<file path="src/rtl/interrupt_ack_sequencer.sv">
// INTA handshake and EOI sequencer for an 8259-style PIC: drives INT, the vector byte and the ISR/rotation state.
// Optional auto-EOI support is enabled by defining PIC_AUTO_EOI_EN (adds the aeoi_mode input).
module interrupt_ack_sequencer #(
  parameter logic [2:0] SPURIOUS_LEVEL = 3'd7
) (
  input  logic       clock,
  input  logic       reset,
  input  logic [7:0] interrupt,
  input  logic       inta_n,
  input  logic [4:0] vector_base,
  input  logic       eoi_valid,
  input  logic       eoi_specific,
  input  logic       eoi_rotate,
  input  logic [2:0] eoi_level,
`ifdef PIC_AUTO_EOI_EN
  input  logic       aeoi_mode,
`endif
  output logic       int_out,
  output logic [7:0] clear_request,
  output logic [7:0] in_service_register,
  output logic [7:0] highest_level_in_service,
  output logic [2:0] priority_rotate,
  output logic [7:0] data_out,
  output logic       data_out_en,
  output logic [1:0] state_dbg
);

  typedef enum logic [1:0] {
    IDLE = 2'd0,
    ACK1 = 2'd1,
    GAP  = 2'd2,
    ACK2 = 2'd3
  } state_t;

  state_t     state_q, state_d;
  logic       inta_q;
  logic       int_out_q, int_out_d;
  logic [7:0] clear_request_q, clear_request_d;
  logic [7:0] isr_q, isr_d;
  logic [2:0] rotate_q, rotate_d;
  logic [7:0] data_out_q, data_out_d;
  logic       data_out_en_q, data_out_en_d;
  logic [2:0] ack_level_q, ack_level_d;
  logic       spurious_q, spurious_d;

  logic       inta_fall, inta_rise;
  logic [2:0] req_level;
  logic [2:0] rot_shift;
  logic [15:0] isr_dbl_r;
  logic [7:0] isr_rot;
  logic [7:0] isr_low;
  logic [15:0] low_dbl_l;
  logic [7:0] hlis;
  logic [2:0] hlis_level;
  logic [7:0] eoi_mask;
  logic [2:0] eoi_target;
  logic       eoi_hit;
  logic [7:0] set_mask;
  logic [7:0] aeoi_mask;

  // prev = registered inta_n, now = live inta_n
  assign inta_fall = inta_q & ~inta_n;
  assign inta_rise = ~inta_q & inta_n;

  always_comb begin
    req_level = SPURIOUS_LEVEL;
    for (int i = 7; i >= 0; i--) begin
      if (interrupt[i]) req_level = 3'(i);
    end
  end

  // Rotate so the highest-priority level lands at bit 0, isolate the lowest set bit, rotate back.
  always_comb begin
    rot_shift = rotate_q + 3'd1;
    isr_dbl_r = {isr_q, isr_q} >> rot_shift;
    isr_rot   = isr_dbl_r[7:0];
    isr_low   = isr_rot & (~isr_rot + 8'd1);
    low_dbl_l = {isr_low, isr_low} << rot_shift;
    hlis      = low_dbl_l[15:8];
  end

  always_comb begin
    hlis_level = 3'd0;
    for (int i = 0; i < 8; i++) begin
      if (hlis[i]) hlis_level = 3'(i);
    end
  end

  always_comb begin
    eoi_mask   = 8'h00;
    eoi_target = 3'd0;
    if (eoi_valid) begin
      if (eoi_specific) begin
        eoi_mask   = 8'b1 << eoi_level;
        eoi_target = eoi_level;
      end else begin
        eoi_mask   = hlis;
        eoi_target = hlis_level;
      end
    end
    eoi_hit = |(eoi_mask & isr_q);
  end

  always_comb begin
    state_d         = state_q;
    int_out_d       = 1'b0;
    clear_request_d = 8'h00;
    set_mask        = 8'h00;
    aeoi_mask       = 8'h00;
    data_out_d      = data_out_q;
    data_out_en_d   = data_out_en_q;
    ack_level_d     = ack_level_q;
    spurious_d      = spurious_q;
    case (state_q)
      IDLE: begin
        int_out_d = |interrupt;
        if (inta_fall) begin
          ack_level_d = req_level;
          spurious_d  = ~|interrupt;
          if (|interrupt) begin
            set_mask        = 8'b1 << req_level;
            clear_request_d = 8'b1 << req_level;
          end
          int_out_d = 1'b0;
          state_d   = ACK1;
        end
      end
      ACK1: begin
        if (inta_rise) state_d = GAP;
      end
      GAP: begin
        if (inta_fall) begin
          data_out_d    = {vector_base, ack_level_q};
          data_out_en_d = 1'b1;
          state_d       = ACK2;
        end
      end
      ACK2: begin
        if (inta_rise) begin
          data_out_d    = 8'h00;
          data_out_en_d = 1'b0;
          state_d       = IDLE;
`ifdef PIC_AUTO_EOI_EN
          if (aeoi_mode && !spurious_q) aeoi_mask = 8'b1 << ack_level_q;
`endif
        end
      end
      default: state_d = IDLE;
    endcase
    // An ISR set on the first INTA fall overrides an EOI clear of the same bit.
    isr_d    = (isr_q & ~eoi_mask & ~aeoi_mask) | set_mask;
    rotate_d = (eoi_rotate && eoi_hit) ? eoi_target : rotate_q;
  end

  always_ff @(posedge clock or posedge reset) begin
    if (reset) begin
      state_q         <= IDLE;
      inta_q          <= 1'b1;
      int_out_q       <= 1'b0;
      clear_request_q <= 8'h00;
      isr_q           <= 8'h00;
      rotate_q        <= 3'b111;
      data_out_q      <= 8'h00;
      data_out_en_q   <= 1'b0;
      ack_level_q     <= 3'd0;
      spurious_q      <= 1'b0;
    end else begin
      state_q         <= state_d;
      inta_q          <= inta_n;
      int_out_q       <= int_out_d;
      clear_request_q <= clear_request_d;
      isr_q           <= isr_d;
      rotate_q        <= rotate_d;
      data_out_q      <= data_out_d;
      data_out_en_q   <= data_out_en_d;
      ack_level_q     <= ack_level_d;
      spurious_q      <= spurious_d;
    end
  end

  assign int_out                  = int_out_q;
  assign clear_request            = clear_request_q;
  assign in_service_register      = isr_q;
  assign highest_level_in_service = hlis;
  assign priority_rotate          = rotate_q;
  assign data_out                 = data_out_q;
  assign data_out_en              = data_out_en_q;
  assign state_dbg                = state_q;

endmodule

</file>
<file path="config.mk">
export PLATFORM = ihp-sg13g2
export DESIGN_NAME = interrupt_ack_sequencer
export DESIGN_NICKNAME = d
export VERILOG_FILES = /design/src/rtl/interrupt_ack_sequencer.sv
export SDC_FILE = /design/constraint.sdc
export NUM_CORES = 1
export LEC_CHECK = 0
export ABC_AREA = 0
export BUFFER_PORTS_ARGS = -buffer_cell sg13g2_buf_2
export CAP_MARGIN = 25
export CORE_AREA = 20 20 136 139
export CTS_BUF_LIST = sg13g2_buf_4
export CTS_CLUSTER_DIAMETER = 120
export DETAILED_ROUTE_END_ITERATION = 8
export DIE_AREA = 0 0 156 159
export PLACE_DENSITY_LB_ADDON = 0.25
export SKIP_LAST_GASP = 1
export SYNTH_ARGS = -nofsm -noshare
export SYNTH_HDL_FRONTEND = slang
export SYNTH_SLANG_ARGS = --single-unit
</file>
<file path="constraint.sdc">
create_clock -name clock -period 2.1 [get_ports clock]
set_input_delay 0.105 -clock clock [delete_from_list [all_inputs] [get_ports clock]]
set_output_delay 0.105 -clock clock [all_outputs]
set_load 0.05 [all_outputs]
</file>
# Word level (Yosys, flattened, before mapping)
# Index checks and enable logic that the tools add are counted.
# op_classes
addsub	2
multipliers	0
n_div	0
n_lt_le_gt_ge	0
n_eq_ne	7
shift	4
n_mux	34
bitwise	10
n_reduce_logical	8
# ops
operator	n
$mux W8	7
$mux W3	13
$and A8 B8 Y8	3
$not A8 Y8	2
$pmux W8 S2	1
$reduce_or A8 Y1	2
$shl A1 B3 Y8 const A	2
$shl A16 B3 Y16	1
$shr A16 B3 Y8	1
$mux W2	5
$add A8 B1 Y8 const B	1
$ne A2 B2 Y1 const B	4
$or A8 B8 Y8	1
$pmux W2 S4	1
$mux W1	6
$eq A2 B2 Y1 const B	2
$reduce_and A4 Y1	1
$add A3 B1 Y3 const B	1
$reduce_and A3 Y1	1
$and A1 B1 Y1	2
$eq A2 B1 Y1 const B	1
$logic_not A2 Y1	1
$not A1 Y1	2
$pmux W1 S2	1
3 further kinds	3
# word_totals
register_bits	35
latch_bits	0
ram_bits	0
romBits	0
input_bits	22
out_inout_bits	39
word_cells	74
memories	0

# Longest topological paths before layout
# Gate-level depths: netlist of run 1.
# logic_depth
ltp_word	15
mapped_depth	15
ltp_nobuf	10

# Worst setup path before layout of run 1
# No wires, ideal clock.
# synth_timing
path_kind	flip-flop to flip-flop
startpoint	reg isr_q[5] (netlist: in_service_register[5])
endpoint	reg rotate_q[1] (netlist: priority_rotate[1])
setup_time_ps	123
arrival_ps	2378
required_ps	1977
setup_slack_ps	-400
path_stages_with_launch	15
path_buffers	4
period_less_slack_ps	2500
cell_sequence	dfrbpq_1 -> buf_4 -> mux4_1 -> nand3b_1 -> buf_4 -> or3_1 -> buf_8 -> a221oi_1 -> buf_4 -> a221oi_1 -> nor4_2 -> a21oi_1 -> a21o_1 -> a21oi_2 -> mux2_1
# synth_between
word_cells_on_any_way	18
cone_classes	add/sub: 1; shift: 2; mux: 10; bitwise: 3; reduce/logical: 2
# synth_rtl
element	line	rtl
from (decl)	39	logic [7:0] isr_q, isr_d;
from (signal assigned)	172	isr_q <= isr_d;
$shr A16 B3 Y8 (*)	75	isr_dbl_r = {isr_q, isr_q} >> rot_shift;
$not A8 Y8	77	isr_low = isr_rot & (~isr_rot + 8'd1);
$add A8 B1 Y8	77	
$and A8 B8 Y8 (*)	77	
$shl A16 B3 Y16 (*)	78	low_dbl_l = {isr_low, isr_low} << rot_shift;
net highest_level_in_service[7]	21	output logic [7:0] highest_level_in_service,
$mux W8	93	if (eoi_specific) begin
$mux W8	92	if (eoi_valid) begin
$and A8 B8 Y8	101	eoi_hit = |(eoi_mask & isr_q);
$reduce_or A8 Y1	101	
$logic_and A1 B1 Y1	152	rotate_d = (eoi_rotate && eoi_hit) ? eoi_target : rotate_q;
to (signal assigned)	173	rotate_q <= rotate_d;
to (decl)	40	logic [2:0] rotate_q, rotate_d;
# The timed path passes the listed nets; every way through them passes the cells marked *.
# A chain may end at the register's enable or synchronous reset.

# Worst setup path in the final report of run 1
# layout_timing
startpoint	reg rotate_q[1] (netlist: priority_rotate[1])
endpoint	reg rotate_q[2] (netlist: priority_rotate[2])
# layout_between
elab_chain_len	13
word_cells_on_any_way	18
cone_classes	add/sub: 2; shift: 2; mux: 9; bitwise: 3; reduce/logical: 2
# layout_rtl
element	line	rtl
$add A3 B1 Y3 (*)	74	rot_shift = rotate_q + 3'd1;
$shr A16 B3 Y8	75	
$not A8 Y8	77	
$add A8 B1 Y8	77	
$and A8 B8 Y8	77	
$shl A16 B3 Y16 (*)	78	
$mux W3 (5 in a row)	85	if (hlis[i]) hlis_level = 3'(i);
$mux W3	93	
$mux W3	92	
# Mark *: on every way between the ends. The rest lies on a longest branch, timed or not.

==> impl_metrics.env, run 1 <==
export IMPL_outcome="finished, violations left"
export IMPL_violations="setup timing"
export IMPL_ir_drop_mv=8.022
export IMPL_ys_warn_count=1
export IMPL_numCtsBuffers=9
export IMPL_drv_slew=0
export IMPL_timing_critical_path_buf_inv=5
export IMPL_cp_top_family="compound AO/OA/AOI/OAI gates"
export IMPL_skew_ps=6.845
export IMPL_worst_slew_pin_slew_ps=284.5
export IMPL_cts_sinks=35
export IMPL_die_h_um=159
export IMPL_nWellTaps=0
export IMPL_num_rows=30
export IMPL_final_cells=604
export IMPL_core_um2=13120
export IMPL_critical_path_class="reg -> reg"
export IMPL_dr_wl_metal4_um=930
export IMPL_grt_overflow=0
export IMPL_rsz0062_at_grt="true"
export IMPL_leakage_nw=386.6
export IMPL_cts_root_buf="buf_4"
export IMPL_place_gp_congestion=0.5231
export IMPL_crit_path_top_delay_cell="a221oi_1"
export IMPL_tns_ps=-579.6
export IMPL_yosysTopAreaCellShare_pct=28.94
export IMPL_crit_path_cell_trace="buf_8, o21ai_1, buf_1, nand3b_1, or3_1, buf_4, buf_1, a21oi_2, a22oi_1, a221oi_1, buf_1, a221oi_1, a21o_1, a21oi_2, mux2_1"
export IMPL_crit_path_frequent_cell="buf_1"
export IMPL_grt_pass1_vias=3838
export IMPL_synth_seq_cells=35
export IMPL_grt_pass1_wl_um=24830
export IMPL_synth_fp_nets=450
export IMPL_dieArea_um2=24800
export IMPL_hold_viol_final=0
export IMPL_first_pass_iters=4
export IMPL_layout_commonest_cell="buf_1"
export IMPL_metal2_length_um=8139
export IMPL_ant_nets=0
export IMPL_cts_tree="done"
export IMPL_vias_per_cell=6.384
export IMPL_relSlewSlack_pct=88.65
export IMPL_startpoint_type="register"
export IMPL_hold_class="in -> reg"
export IMPL_fmax_mhz=455.4
export IMPL_placed_area_um2=6862
export IMPL_synthCells=428
export IMPL_wire_per_inst_um=26.43
export IMPL_final_cell_mix="buf_1, buf_2, nand2_1"
export IMPL_wl_metal3_um=6891
export IMPL_drt_initial_drc_count=292
export IMPL_fill_cells=766
export IMPL_max_cap_violations=0
export IMPL_netlist_top_cells_area="dfrbpq_1, mux4_1, mux2_1"
export IMPL_layout_drive_gt1_share_pct=22.35
export IMPL_final_nets=621
export IMPL_fin_ws_ps=-95.76
export IMPL_grt_antenna_before_repair=0
export IMPL_diodes=0
export IMPL_cp_end_kind="register"
export IMPL_cts_htree_levels=3
export IMPL_synthFlopType="dfrbpq_1"
export IMPL_grt_usage_pct=8.585
export IMPL_netlist_top_cell_by_area="dfrbpq_1"
export IMPL_io_buffers=60
export IMPL_clk_pin_slew_worst_paths_ps=40
export IMPL_pin_count=61
export IMPL_synth_seq_area_share_pct=28.94
export IMPL_cpPeakStageDelay_ps=260
export IMPL_initial_core_util_pct=45.17
export IMPL_stdcell_area_um2=7532
export IMPL_dpl_cell_count=553
export IMPL_clock_latency_ps=220
export IMPL_grt_max_degree=9
export IMPL_period_needed_ps=2196
export IMPL_synth_area_um2=5926
export IMPL_cts_buffer_depth=2
export IMPL_final_setup_viol_count=9
export IMPL_power_density_nw_per_um2=701.1
export IMPL_area_delta_synth_final_pct=27.10
export IMPL_syn_area_per_cell_um2=13.85
export IMPL_wl_um=15960
export IMPL_p_total_w=0.005280
export IMPL_worstPathRequired_ps=2200
export IMPL_hpwl_um=12590
export IMPL_vias=3856
export IMPL_timing_final_crit_share_pct=104.6
export IMPL_crit_fanout=8
export IMPL_die_w_um=156
export IMPL_holdWs_ps=44.47
export IMPL_yosysUniqueCellTypes=33
export IMPL_drc=0
export IMPL_drv_fanout=0
export IMPL_critPathArrivalTime_ps=2290
-- through the flow --
stage,util (%),setup WS [ps]
after floorplan,-,-304.0
after global placement,52.31,-61.89
after detailed placement,52.31,-103.5
after CTS,55.50,-1.412
after global routing,57.41,-227.1
final,57.41,-95.76
-- synthesized netlist by cell type (2+ instances only) --
library cell / count
nor2b_1: 11
buf_2: 6
and3_1: 5
a21o_1: 15
buf_4: 9
or2_1: 8
nor4_2: 2
dfrbpq_1: 35
nand2_1: 39
nand2b_1: 7
mux4_1: 10
and2_1: 14
buf_1: 26
nand3b_1: 4
inv_1: 27
a21oi_1: 27
nor3_1: 21
o21ai_1: 29
nor2_1: 34
a22oi_1: 19
nand4_1: 3
a21oi_2: 3
nand3_1: 17
mux2_1: 20
nor4_1: 7
a221oi_1: 18
or3_1: 3
buf_8: 4
-- registers in the layout, indices dropped and copies added, names as in the netlist --
register	cells
priority_rotate	3
in_service_register	8
state_dbg	2
ack_level_q	3
inta_q	1
data_out	8
clear_request	8
int_out	1
data_out_en	1
-- per-layer routing --
metal   share of wire [%]  vias to the layer above  global-route usage [%]
Metal1                  -                     1907                       -
Metal2                 51                     1786                   21.35
Metal5                  0                        -                       0
Metal3                 43                      163                   13.24
Metal4                5.8                        0                  0.6688
-- power breakdown --
group	switching [W]	internal, W
logic	0.00207	0.00165
registers	0.000103	0.00112
clock network	0.000161	0.000167
total	0.00233	0.00295
-- final timing paths --
kind	start	endpoint	slack, ps	depth (start not counted)
worst min-delay path	inta_n	inta_q	40	2
worst max register to register	priority_rotate[1]	priority_rotate[2]	-100	15
max in group asynchronous	reset	inta_q	1430	4
worst min register to register	data_out_en	data_out_en	300	2
min in group asynchronous	reset	clear_request[4]	210	2
worst max-delay path	priority_rotate[1]	priority_rotate[2]	-100	15
-- repair_timing --
| item | CTS | global route |
|---|---|---|
| pin swaps | 13 | 23 |
| hold buffers | 0 | 0 |
| endpoints found under the setup margin | 13 | 18 |
| resized for setup | 24 | 31 |
| setup buffers | 20 | 15 |
-- cell type report --
type                       count  area, µm²  share of cell area, %
inverter                      27      147.0                  1.951
clock inverter                 7      38.10                 0.5059
timing repair buffer         206       1854                  24.62
clock buffer                   9      130.6                  1.735
sequential                    35       1727                  22.93
multi-input combinational    320       3634                  48.25
-- kinds of logic after synthesis --
| logic type | after synthesis | synth area share, % |
|---|---|---|
| and+or+nand+nor | 178 | 26.70 |
| AOI/OAI and AO/OA | 111 | 20.41 |
| buffers and inverters | 73 | 11.15 |
| DFF | 35 | 28.94 |
| muxes | 30 | 12.56 |
| xor gates and xnor gates | 1 | 0.2450 |
Note: power is estimated with default switching activity, not from simulation.
==> run 2: changes to the inputs <==
Settings changed: CAP_MARGIN 25 to default, PLACE_DENSITY from default to 0.68, PLACE_DENSITY_LB_ADDON 0.25 to default.
==> impl_metrics.env, run 2 (synthesis results as in run 1) <==
export IMPL_first_pass_iters=5
export IMPL_skew_ps=6.146
export IMPL_fmax_mhz=466.3
export IMPL_r2r_start="priority_rotate[1]"
export IMPL_numCtsBuffers=9
export IMPL_num_rows=30
export IMPL_timing_critical_path_buf_inv=7
export IMPL_dieArea_um2=24800
export IMPL_hold_viol_final=0
export IMPL_crit_path_frequent_cell="buf_8"
export IMPL_cts_sinks=35
export IMPL_min_from="inta_n"
export IMPL_cts_root_buf="buf_4"
export IMPL_cts_htree_levels=3
export IMPL_timing_final_crit_share_pct=102.1
export IMPL_core_um2=13120
export IMPL_cp_end_kind="output port"
export IMPL_drv_fanout=0
export IMPL_whs_path_depth=2
export IMPL_wl_metal3_um=6660
export IMPL_critical_path_class="reg -> out"
export IMPL_place_gp_congestion=0.5423
export IMPL_area_delta_synth_final_pct=29.03
export IMPL_initial_core_util_pct=45.17
export IMPL_cts_tree="done"
export IMPL_drc=0
export IMPL_grt_overflow=0
export IMPL_max_cap_violations=0
export IMPL_grt_usage_pct=8.241
export IMPL_outcome="finished, violations left"
export IMPL_metal2_length_um=8248
export IMPL_postLayoutCoreUtil_pct=58.28
export IMPL_timing_rr_end="priority_rotate[2]"
export IMPL_ir_drop_mv=7.828
export IMPL_dp_slack_ps=-84.02
export IMPL_wl_um=16200
export IMPL_hold_class="in -> reg"
export IMPL_cpPeakStageDelay_ps=260
export IMPL_crit_path_cell_trace="buf_8, mux4_1, buf_1, a21oi_2, nand2_2, buf_8, a221oi_1, buf_2, nor2_2, o21ai_1, buf_1, and2_2, buf_2, buf_8"
export IMPL_holdWs_ps=42.14
export IMPL_worst_slew_pin_slew_ps=284.6
export IMPL_drv_slew=0
export IMPL_pin_count=61
export IMPL_nWellTaps=0
export IMPL_crit_path_top_delay_cell="mux4_1"
export IMPL_die_h_um=159
export IMPL_crit_fanout=8
export IMPL_tns_ps=-198.9
export IMPL_ff2ff_path_depth=14
export IMPL_hold_buffers=0
export IMPL_cts_buffer_depth=2
export IMPL_io_buffers=60
export IMPL_clock_latency_ps=220
export IMPL_final_cells=617
export IMPL_startpoint_type="register"
export IMPL_dr_wl_metal4_um=1278
export IMPL_hpwl_um=12500
export IMPL_die_w_um=156
export IMPL_violations="setup timing"
export IMPL_reg2reg_slack_ps=-40
export IMPL_grt_pass1_vias=3767
export IMPL_fin_ws_ps=-44.73
export IMPL_relSlewSlack_pct=88.65
export IMPL_final_cell_mix="buf_1, buf_2, nand2_1"
export IMPL_clk_pin_slew_worst_paths_ps=40
export IMPL_vias_per_cell=6.498
export IMPL_grt_max_degree=9
export IMPL_rsz0062_at_grt="true"
export IMPL_hold_end="inta_q"
export IMPL_grt_pass1_wl_um=24060
export IMPL_final_setup_viol_count=7
export IMPL_final_nets=635
export IMPL_cp_top_family="buffers and inverters"
export IMPL_diodes=0
export IMPL_critPathArrivalTime_ps=2040
export IMPL_fill_cells=764
export IMPL_power_density_nw_per_um2=706.9
export IMPL_grt_antenna_before_repair=0
export IMPL_layout_drive_gt1_share_pct=22.20
export IMPL_dpl_cell_count=559
export IMPL_drt_initial_drc_count=296
export IMPL_period_needed_ps=2145
export IMPL_leakage_nw=379.4
export IMPL_ant_nets=0
export IMPL_vias=4009
export IMPL_layout_commonest_cell="buf_1"
export IMPL_worstPathRequired_ps=2000
export IMPL_wire_per_inst_um=26.26
run 2: metrics by stage:
stage	power, W	instance area (µm²)
global placement	0.004357	6906
global route	0.005692	7646
detailed placement	0.004383	6906
floorplan	0.003474	5962
CTS	0.004927	7272
finish	0.005405	7646
run 2: cell type report:
type | instances | area (µm²) | share of cell area, %
clock buffer | 9 | 130.6 | 1.709
clock inverter | 6 | 32.66 | 0.4271
inverter | 27 | 148.8 | 1.946
multi-input combinational | 320 | 3640 | 47.60
sequential | 35 | 1729 | 22.62
timing repair buffer | 220 | 1965 | 25.70
run 2: worst register-to-register path, stage delays in order, from the launching register on:
cell and delay, ps:
dfrbpq_2 200, buf_8 100, mux4_1 260, buf_1 100, a21oi_2 80, nand2_2 90, a221oi_1 150, buf_2 140
buf_1 100, a22oi_1 110, a221oi_1 210, or2_1 130, nor4_2 40, a21oi_2 140, mux2_1 190
run 2: power breakdown:
part	internal, W	switching (W)
Clock	0.000165	0.000158
Combinational	0.00174	0.00212
Sequential	0.00113	0.0000936
run 2: worst max path at each step:
stage	slack, ps	end	cells after the start	from
CTS	9	highest_level_in_service[6]	12	priority_rotate[1]
floorplan	-300	priority_rotate[1]	14	in_service_register[5]
global route	-170	highest_level_in_service[0]	14	priority_rotate[1]
finish	-40	highest_level_in_service[4]	14	priority_rotate[1]
detailed placement	-80	priority_rotate[2]	11	priority_rotate[0]
global placement	-90	priority_rotate[0]	11	priority_rotate[1]
run 2: routing by layer:
layer,vias up,GRT usage [%],share of wire [%]
Metal4,4,0.1808,7.9
Metal1,1939,-,-
Metal2,1842,21.10,51
Metal3,224,12.60,41
Metal5,-,0,0.086
run 2: what timing repair did:
item,CTS,global route
setup endpoints to repair,12,16
resized for setup,26,32
setup buffers,15,28
pin swaps,13,20
==> run 3: changes to the inputs <==
Settings changed: PLACE_DENSITY 0.68 to default, TNS_END_PERCENT from default to 30.
Clock period 2.1 ns to 2.7 ns, I/O delays scaled along.
==> impl_metrics.env, run 3 (synthesis results as in run 1) <==
export IMPL_grt_pass1_wl_um=22660
export IMPL_fmax_mhz=393.3
export IMPL_hold_class="in -> reg"
export IMPL_crit_fanout=8
export IMPL_timing_rr_end="priority_rotate[0]"
export IMPL_hold_end="inta_q"
export IMPL_critical_path_class="reg -> out"
export IMPL_die_h_um=159
export IMPL_min_from="inta_n"
export IMPL_io_buffers=60
export IMPL_vias=3559
export IMPL_reg2reg_slack_ps=190
export IMPL_grt_overflow=0
export IMPL_final_cell_mix="buf_2, buf_1, nand2_1"
export IMPL_ff2ff_path_depth=12
export IMPL_final_nets=533
export IMPL_worst_slew_pin_slew_ps=487.7
export IMPL_wire_per_inst_um=28.63
export IMPL_clk_pin_slew_worst_paths_ps=40
export IMPL_cts_tree="done"
export IMPL_ir_drop_mv=9.011
export IMPL_grt_usage_pct=7.918
export IMPL_whs_path_depth=2
export IMPL_stdcell_area_um2=6557
export IMPL_tns_ps=0
export IMPL_core_um2=13120
export IMPL_dieArea_um2=24800
export IMPL_metal2_length_um=7301
export IMPL_worstPathRequired_ps=2570
export IMPL_numCtsBuffers=9
export IMPL_final_cells=514
export IMPL_dr_wl_metal4_um=988
export IMPL_cts_buffer_depth=2
export IMPL_clock_latency_ps=220
export IMPL_outcome="complete, no violations"
export IMPL_startpoint_type="register"
export IMPL_startpoint="priority_rotate[1]"
export IMPL_dpl_cell_count=498
export IMPL_layout_commonest_cell="buf_2"
export IMPL_layout_drive_gt1_share_pct=15.37
export IMPL_relSlewSlack_pct=80.55
export IMPL_period_needed_ps=2543
export IMPL_cts_root_buf="buf_4"
export IMPL_vias_per_cell=6.924
export IMPL_leakage_nw=438.1
export IMPL_initial_core_util_pct=45.17
export IMPL_nWellTaps=0
export IMPL_die_w_um=156
export IMPL_diodes=0
export IMPL_drv_slew=0
export IMPL_grt_pass1_vias=3456
export IMPL_drv_fanout=0
export IMPL_place_gp_congestion=0.5460
export IMPL_grt_antenna_before_repair=0
export IMPL_critPathArrivalTime_ps=2410
export IMPL_r2r_start="priority_rotate[0]"
export IMPL_top_layer="Metal5"
export IMPL_cts_sinks=35
export IMPL_wl_metal3_um=6331
export IMPL_skew_ps=3.932
export IMPL_placed_area_um2=6383
export IMPL_drt_initial_drc_count=330
export IMPL_power_density_nw_per_um2=524.2
export IMPL_pin_count=61
export IMPL_timing_final_crit_share_pct=94.18
export IMPL_hpwl_um=11980
export IMPL_cp_end_kind="output port"
export IMPL_ant_nets=0
export IMPL_drc=0
export IMPL_max_cap_violations=0
export IMPL_holdWs_ps=73.18
export IMPL_wl_um=14720
export IMPL_cts_htree_levels=3
export IMPL_final_setup_viol_count=0
export IMPL_grt_max_degree=9
export IMPL_area_delta_synth_final_pct=10.66
export IMPL_num_rows=30
export IMPL_rsz0062_at_grt="false"
export IMPL_first_pass_iters=4
export IMPL_post_cts_resized=0
export IMPL_hold_viol_final=0
[run 3: layer usage]
layer / up-vias / global-route usage [%]
Metal1: 1731 / -
Metal5: - / 0.1443
Metal3: 192 / 12.47
Metal4: 7 / 0.2711
Metal2: 1629 / 19.52
[run 3: where the power goes]
part	internal (W)	total (W)	switching [W]
combinational	0.000827	0.00224	0.00141
clock	0.000128	0.000251	0.000123
sequential	0.000870	0.000952	0.0000816
total	0.00182	0.00344	0.00161
[run 3: critical path, stage by stage (launching register included)]
cell	delay [ps]
dfrbpq_1	330
buf_1	180
mux4_1	310
nor2_1	250
nand3_1	160
a221oi_1	180
buf_2	140
mux4_1	220
nor2_1	60
a21oi_1	160
buf_2	200
[run 3: how the worst max path moves through the flow]
stage	to	slack, ps	depth (start not counted)
final	highest_level_in_service[2]	160	10
after global routing	priority_rotate[2]	20	13
after CTS	highest_level_in_service[2]	140	9
after detailed placement	priority_rotate[0]	270	12
after global placement	priority_rotate[1]	320	12
after floorplan	priority_rotate[1]	200	14
[run 3: final cells by class]
type,instances,area [µm²]
flip-flops and latches,35,1715
clock inverters,5,27.22
multi-input cells,320,3551
repair buffers,118,987.0
fillers,788,6561
inverters,27,147.0
clock buffers,9,130.6
[run 3: timing repair]
action | CTS | global route
setup endpoints to repair | 0 | 1
setup buffers | 0 | 2
hold buffers | 0 | 0
[run 3: stage by stage]
| stage | power (W) | setup WS [ps] | util (%) |
|---|---|---|---|
| detailed placement | 0.003154 | 270.8 | 48.66 |
| global route | 0.003634 | 23.76 | 49.99 |
| CTS | 0.003408 | 135.9 | 49.86 |
| floorplan | 0.002689 | 199.7 | - |
| finish | 0.003438 | 157.2 | 49.99 |
| global placement | 0.003145 | 324.3 | 48.66 |
